`config.mk`:
```
export PLATFORM = ihp-sg13g2
export DESIGN_NAME = alu_issue_stage
export DESIGN_NICKNAME = d
export VERILOG_FILES = /design/src/rtl/alu_issue_stage.sv
export SDC_FILE = /design/constraint.sdc
export NUM_CORES = 1
export LEC_CHECK = 0
export ABC_AREA = 1
export CORE_MARGIN = 17
export CORE_UTILIZATION = 55
export CTS_BUF_LIST = sg13g2_buf_4 sg13g2_buf_8 sg13g2_buf_16
export CTS_CLUSTER_SIZE = 6
export DETAILED_ROUTE_END_ITERATION = 8
export DONT_BUFFER_PORTS = 1
export GPL_TIMING_DRIVEN = 0
export PLACE_DENSITY = 0.77
export SLEW_MARGIN = 20
export SYNTH_ARGS = -nofsm -noshare
export SYNTH_HDL_FRONTEND = slang
export SYNTH_SLANG_ARGS = --single-unit
```
`constraint.sdc`:
```
create_clock -name clk -period 1.7 [get_ports clk]
set_input_delay 0.085 -clock clk [delete_from_list [all_inputs] [get_ports clk]]
set_output_delay 0.085 -clock clk [all_outputs]
set_load 0.005 [all_outputs]
```
`src/rtl/alu_issue_stage.sv`:
```
// RV32I decode/issue stage feeding the ALU, with a 2-entry skid buffer for full throughput.
// Optional illegal-encoding flag output enabled by defining ALU_ISSUE_ILLEGAL_CHECK_EN.
//   state   | meaning
//   ST_PASS | skid empty, in_ready=1, accepts go to the output register when it is free
//   ST_FULL | skid holds the entry behind the stalled output register, in_ready=0
module alu_issue_stage #(
  parameter int DATA_WIDTH = 32,
  parameter int CNT_WIDTH  = 16
) (
  input  logic                  clk,
  input  logic                  rst,
  input  logic                  in_valid,
  output logic                  in_ready,
  input  logic [31:0]           in_instr,
  input  logic [DATA_WIDTH-1:0] in_pc,
  input  logic [DATA_WIDTH-1:0] in_rs1_data,
  input  logic [DATA_WIDTH-1:0] in_rs2_data,
  output logic                  out_valid,
  input  logic                  out_ready,
  output logic [3:0]            out_alu_control,
  output logic [DATA_WIDTH-1:0] out_operand_a,
  output logic [DATA_WIDTH-1:0] out_operand_b,
  output logic [4:0]            out_rd,
  output logic                  out_reg_write,
  output logic [CNT_WIDTH-1:0]  issue_count
`ifdef ALU_ISSUE_ILLEGAL_CHECK_EN
  ,
  output logic                  out_illegal
`endif
);

  localparam logic [6:0] OPC_OP     = 7'b0110011;
  localparam logic [6:0] OPC_OP_IMM = 7'b0010011;
  localparam logic [6:0] OPC_LUI    = 7'b0110111;
  localparam logic [6:0] OPC_AUIPC  = 7'b0010111;
  localparam logic [6:0] F7_BASE    = 7'b0000000;
  localparam logic [6:0] F7_ALT     = 7'b0100000;
  localparam logic [3:0] ALU_ADD    = 4'b0000;
  localparam logic [3:0] ALU_SLL    = 4'b0001;

  typedef struct packed {
    logic [3:0]            alu_control;
    logic [DATA_WIDTH-1:0] operand_a;
    logic [DATA_WIDTH-1:0] operand_b;
    logic [4:0]            rd;
    logic                  reg_write;
  } entry_t;

  typedef enum logic {ST_PASS, ST_FULL} state_t;

  state_t state;
  entry_t dec, out_q, skid_q;
  logic   dec_illegal;
  logic   accept;

  logic [6:0] opcode;
  logic [2:0] funct3;
  logic [6:0] funct7;

  assign opcode = in_instr[6:0];
  assign funct3 = in_instr[14:12];
  assign funct7 = in_instr[31:25];
  assign accept = in_valid & in_ready;

  always_comb begin
    dec             = '0;
    dec.rd          = in_instr[11:7];
    dec_illegal     = 1'b0;
    case (opcode)
      OPC_OP: begin
        dec.alu_control = {funct7[5], funct3};
        dec.operand_a   = in_rs1_data;
        dec.operand_b   = in_rs2_data;
        dec.reg_write   = 1'b1;
        if (funct7 != F7_BASE && funct7 != F7_ALT)
          dec_illegal = 1'b1;
        else if (funct7 == F7_ALT && funct3 != 3'b000 && funct3 != 3'b101)
          dec_illegal = 1'b1;
      end
      OPC_OP_IMM: begin
        dec.operand_a = in_rs1_data;
        dec.operand_b = {{(DATA_WIDTH-12){in_instr[31]}}, in_instr[31:20]};
        dec.reg_write = 1'b1;
        if (funct3 == 3'b101) begin
          dec.alu_control = {funct7[5], 3'b101};
          dec.operand_b   = {{(DATA_WIDTH-5){1'b0}}, in_instr[24:20]};
          dec_illegal     = (funct7 != F7_BASE && funct7 != F7_ALT);
        end else if (funct3 == 3'b001) begin
          dec.alu_control = ALU_SLL;
          dec_illegal     = (funct7 != F7_BASE);
        end else begin
          // funct7[5] is immediate data here, so ADDI can never turn into SUB
          dec.alu_control = {1'b0, funct3};
        end
      end
      OPC_LUI: begin
        dec.alu_control = ALU_ADD;
        dec.operand_b   = {in_instr[31:12], 12'b0};
        dec.reg_write   = 1'b1;
      end
      OPC_AUIPC: begin
        dec.alu_control = ALU_ADD;
        dec.operand_a   = in_pc;
        dec.operand_b   = {in_instr[31:12], 12'b0};
        dec.reg_write   = 1'b1;
      end
      default: dec_illegal = 1'b1;
    endcase
    // Illegal or unsupported encodings still flow downstream as bubbles
    if (dec_illegal) begin
      dec.alu_control = ALU_ADD;
      dec.operand_a   = '0;
      dec.operand_b   = '0;
      dec.reg_write   = 1'b0;
    end
    if (dec.rd == 5'd0)
      dec.reg_write = 1'b0;
  end

  always_ff @(posedge clk) begin
    if (rst) begin
      state       <= ST_PASS;
      in_ready    <= 1'b1;
      out_valid   <= 1'b0;
      out_q       <= '0;
      skid_q      <= '0;
      issue_count <= '0;
    end else begin
      if (out_valid && out_ready)
        issue_count <= issue_count + CNT_WIDTH'(1);
      case (state)
        ST_PASS: begin
          if (accept) begin
            if (!out_valid || out_ready) begin
              out_q     <= dec;
              out_valid <= 1'b1;
            end else begin
              skid_q   <= dec;
              state    <= ST_FULL;
              in_ready <= 1'b0;
            end
          end else if (out_ready) begin
            out_valid <= 1'b0;
          end
        end
        ST_FULL: begin
          if (out_ready) begin
            out_q    <= skid_q;
            state    <= ST_PASS;
            in_ready <= 1'b1;
          end
        end
        default: state <= ST_PASS;
      endcase
    end
  end

`ifdef ALU_ISSUE_ILLEGAL_CHECK_EN
  logic skid_illegal;

  always_ff @(posedge clk) begin
    if (rst) begin
      out_illegal  <= 1'b0;
      skid_illegal <= 1'b0;
    end else begin
      case (state)
        ST_PASS: begin
          if (accept) begin
            if (!out_valid || out_ready)
              out_illegal <= dec_illegal;
            else
              skid_illegal <= dec_illegal;
          end
        end
        ST_FULL: begin
          if (out_ready)
            out_illegal <= skid_illegal;
        end
        default: ;
      endcase
    end
  end
`endif

  assign out_alu_control = out_q.alu_control;
  assign out_operand_a   = out_q.operand_a;
  assign out_operand_b   = out_q.operand_b;
  assign out_rd          = out_q.rd;
  assign out_reg_write   = out_q.reg_write;

endmodule

```
==> results_dict.tcl <==
set metrics [dict create \
    cp_max_fo 6 \
    top_layer_used "Metal5" \
    critical_path.cell_chain "nand2_2 > nor2_2 > nand4_1 > nor3_2 > nand4_1 > nor3_2 > and2_1 > nor2_1 > nor3_1" \
    ys_seq_area_share_pct 52.3 \
    antenna_found_initial 0 \
    crit_path_end_kind "flop" \
    die_area_um2 41000 \
    initial_utilization_pct 55.9 \
    timing.rr.end "issue_count[13]$_SDFFE_PP0P_" \
    num_rows 44 \
    worstMarginPinSlew_ns 0.308 \
    ys_dominant_reg_cell "dfrbpq_1" \
    multi_input_area_um2 6320 \
    ctsLongestPathBuffers 3 \
    clk_latency_ns 0.37 \
    slowest_delay_ns 0.22 \
    syn-cell-area_um2 15600 \
    wirelength_mm 44.8 \
    status "finished with violations" \
    vias_per_cell 6.12 \
    fin_cells 1495 \
    clock_sinks 167 \
    dp_hpwl_mm 32.9 \
    grt_pass1_vias 8965 \
    crit_slowest_cell "nand4_1" \
    grt_usage_pct 14.4 \
    ys_types 25 \
    worstPathArrival_ns 1.85 \
    core_area_um2 27900 \
    dp.cells 1316 \
    utilization_pct 75.3 \
    setup_viol 0 \
    io_pins 224 \
    cp-endpoint "issue_count[13]$_SDFFE_PP0P_" \
    synth.ff_latch_count 167 \
    hold_slack_ns 0.0186 \
    gp_congestion 0.604 \
    drv_slew 0 \
    stdcell_area_um2 21000 \
    h-tree-depth 5 \
    grt_max_degree 17 \
    wl_metal2_mm 22.2 \
    cts_tree "built" \
    postPlaceCellArea_um2 17500 \
    reg2reg_depth 9 \
    antenna_left 0 \
    cp.depth 9 \
    yosysWarnings 1 \
    crit_start "out_valid$_SDFFE_PP0P_" \
    p_leak_uw 0.585 \
    violations "max-fanout violations" \
    path_delay_family "simple AND/OR/NAND/NOR gates" \
    die_x_um 203 \
    wire_per_inst_um 30.0 \
    clk_pin_slew_ns 0.03 \
    drv_cap 0 \
    rrSetupSlack_ns 0.08 \
    final_cell_mix "a21oi_1 (239), tiehi (167), dfrbpq_1 (164)" \
    grt_overflow 0 \
    vdd_drop_max_uv 8470 \
    criticalPathCategory "flop to flop" \
    fill_cells 1185 \
    p_total_uw 10400 \
    fanout_violations 1 \
    max_freq_mhz 617 \
    yosys.area.top_type "dfrbpq_1" \
    num_tap_cells 0 \
    crit-reg2reg-launch "out_valid$_SDFFE_PP0P_" \
    fin_nets 1622 \
    cts-root-buf "buf_8" \
    ys_top_cells_by_area "dfrbpq_1 (52%), a21oi_1 (14%), o21ai_1 (8.4%), nand2_1 (7.3%), nand3_1 (3.6%)" \
    period_share_pct 95.3 \
    post-route-min-period_ns 1.62 \
    drive_gt1_share_pct 7.09 \
    startpoint_type "flop" \
    clock_skew_ns 0.00925 \
    timing.slew.headroom_pct 87.7 \
    hp-class "input pin to flop" \
    finalHoldViolations 0 \
    register_area_um2 8190 \
    num_antenna_cells 0 \
    area_delta_synth_final_pct 34.5 \
    port_buffers 0 \
    final_common_cell "a21oi_1" \
    metal4_length_mm 3.52 \
    grt_pass1_wl_mm 66.7 \
    worst-path-buf-inv 0 \
    syn_inst 1064 \
    wl_metal3_mm 19.1 \
    drc_errors 0 \
    drt_iter0_drc 802 \
    cp.required_ns 1.93 \
    die_h_um 203 \
    syn_avg_cell_area_um2 14.7 \
    route.vias.total 9150 \
    numCtsBuffers 49 \
    power.density_nw_per_um2 493 \
    synth_top_area_share_pct 52.3 \
    dr.pass1.iters 4 \
    min_delay_path_depth 4 \
]
[worst reg2reg max path, delay by kind of cell, from the launching register on]
kind / cells / stage delay [ns]
AND/OR/NAND/NOR: 9 / 1.29
flip-flops: 1 / 0.21
[layout make-up]
| type | count | area share [%] |
|---|---|---|
| plain buffers | 88 | 3.25 |
| tie cells | 167 | 5.76 |
| repair buffers | 209 | 12.5 |
| multi-input cells | 724 | 30.0 |
| clock buffers | 49 | 7.15 |
| inverters | 84 | 2.22 |
| clock inverters | 7 | 0.181 |
| flip-flops and latches | 167 | 38.9 |
[Yosys cell counts (2+ instances only)]
library cell	count
a21oi_1	239
a221oi_1	3
a22oi_1	14
and2_1	3
buf_1	71
buf_2	17
dfrbpq_1	167
inv_1	83
nand2_1	158
nand2_2	2
nand2b_1	19
nand3_1	62
nand3b_1	5
nand4_1	5
nor2_1	42
nor2_2	2
nor2b_1	4
nor3_1	15
nor3_2	3
nor4_1	2
o21ai_1	144
[metrics by stage]
| stage | setup WS, ns | setup TNS (ns) |
|---|---|---|
| 6_report | 0.0804 | 0 |
| 5_1_grt | -0.0135 | -0.0308 |
| 3_3_place_gp | -0.0785 | -2.95 |
| 2_1_floorplan | 0.330 | 0 |
| 3_5_place_dp | -0.492 | -29.15 |
| 4_1_cts | 0.00840 | 0 |
[state kept, by name (all words and copies together) (netlist names)]
signal and flops:
out_rd 5, out_operand_a 32, out_valid 1, state 1
in_ready 1, out_alu_control 4, skid_q 74, out_operand_b 32
out_reg_write 1, issue_count 16
[power breakdown]
group / switching, uW / internal (uW)
Combinational: 395 / 260
Sequential: 89.4 / 5520
Clock: 1300 / 2800
Total: 1790 / 8590
[per-layer routing]
layer   track usage, %  up-vias
Metal5               0        -
Metal4           0.944        6
Metal3            21.2      449
Metal2            37.5     4252
Metal1               -     4443
[cell families after synthesis]
group | count (synthesis) | synth area share, %
other | 1 | 0.0464
buffers and inverters | 172 | 7.22
and+or+nand+nor | 324 | 16.9
DFF | 167 | 52.3
AOI/OAI and AO/OA | 400 | 23.5
[timing repair]
item / in CTS / in global routing
hold endpoints to repair: 132 / 0
pin swaps: 0 / 8
hold buffers: 114 / 0
setup endpoints to repair: 57 / 89
resized for setup: 8 / 30
setup buffers: 0 / 8
[how the worst min path moves through the flow]
| stage | slack, ns | start | endpoint |
|---|---|---|---|
| floorplan | 0.20 | in_instr[12] | out_alu_control[0]$_SDFFE_PP0P_ |
| global placement | 0.22 | out_ready | issue_count[0]$_SDFFE_PP0P_ |
| detailed placement | 0.23 | out_ready | issue_count[0]$_SDFFE_PP0P_ |
| CTS | 0.001 | in_instr[15] | out_operand_b[15]$_SDFFE_PP0P_ |
| global route | 0.02 | in_instr[20] | out_operand_b[20]$_SDFFE_PP0P_ |
| finish | 0.02 | in_pc[0] | out_operand_a[0]$_SDFFE_PP0P_ |
(Power assumes the default switching activity.)
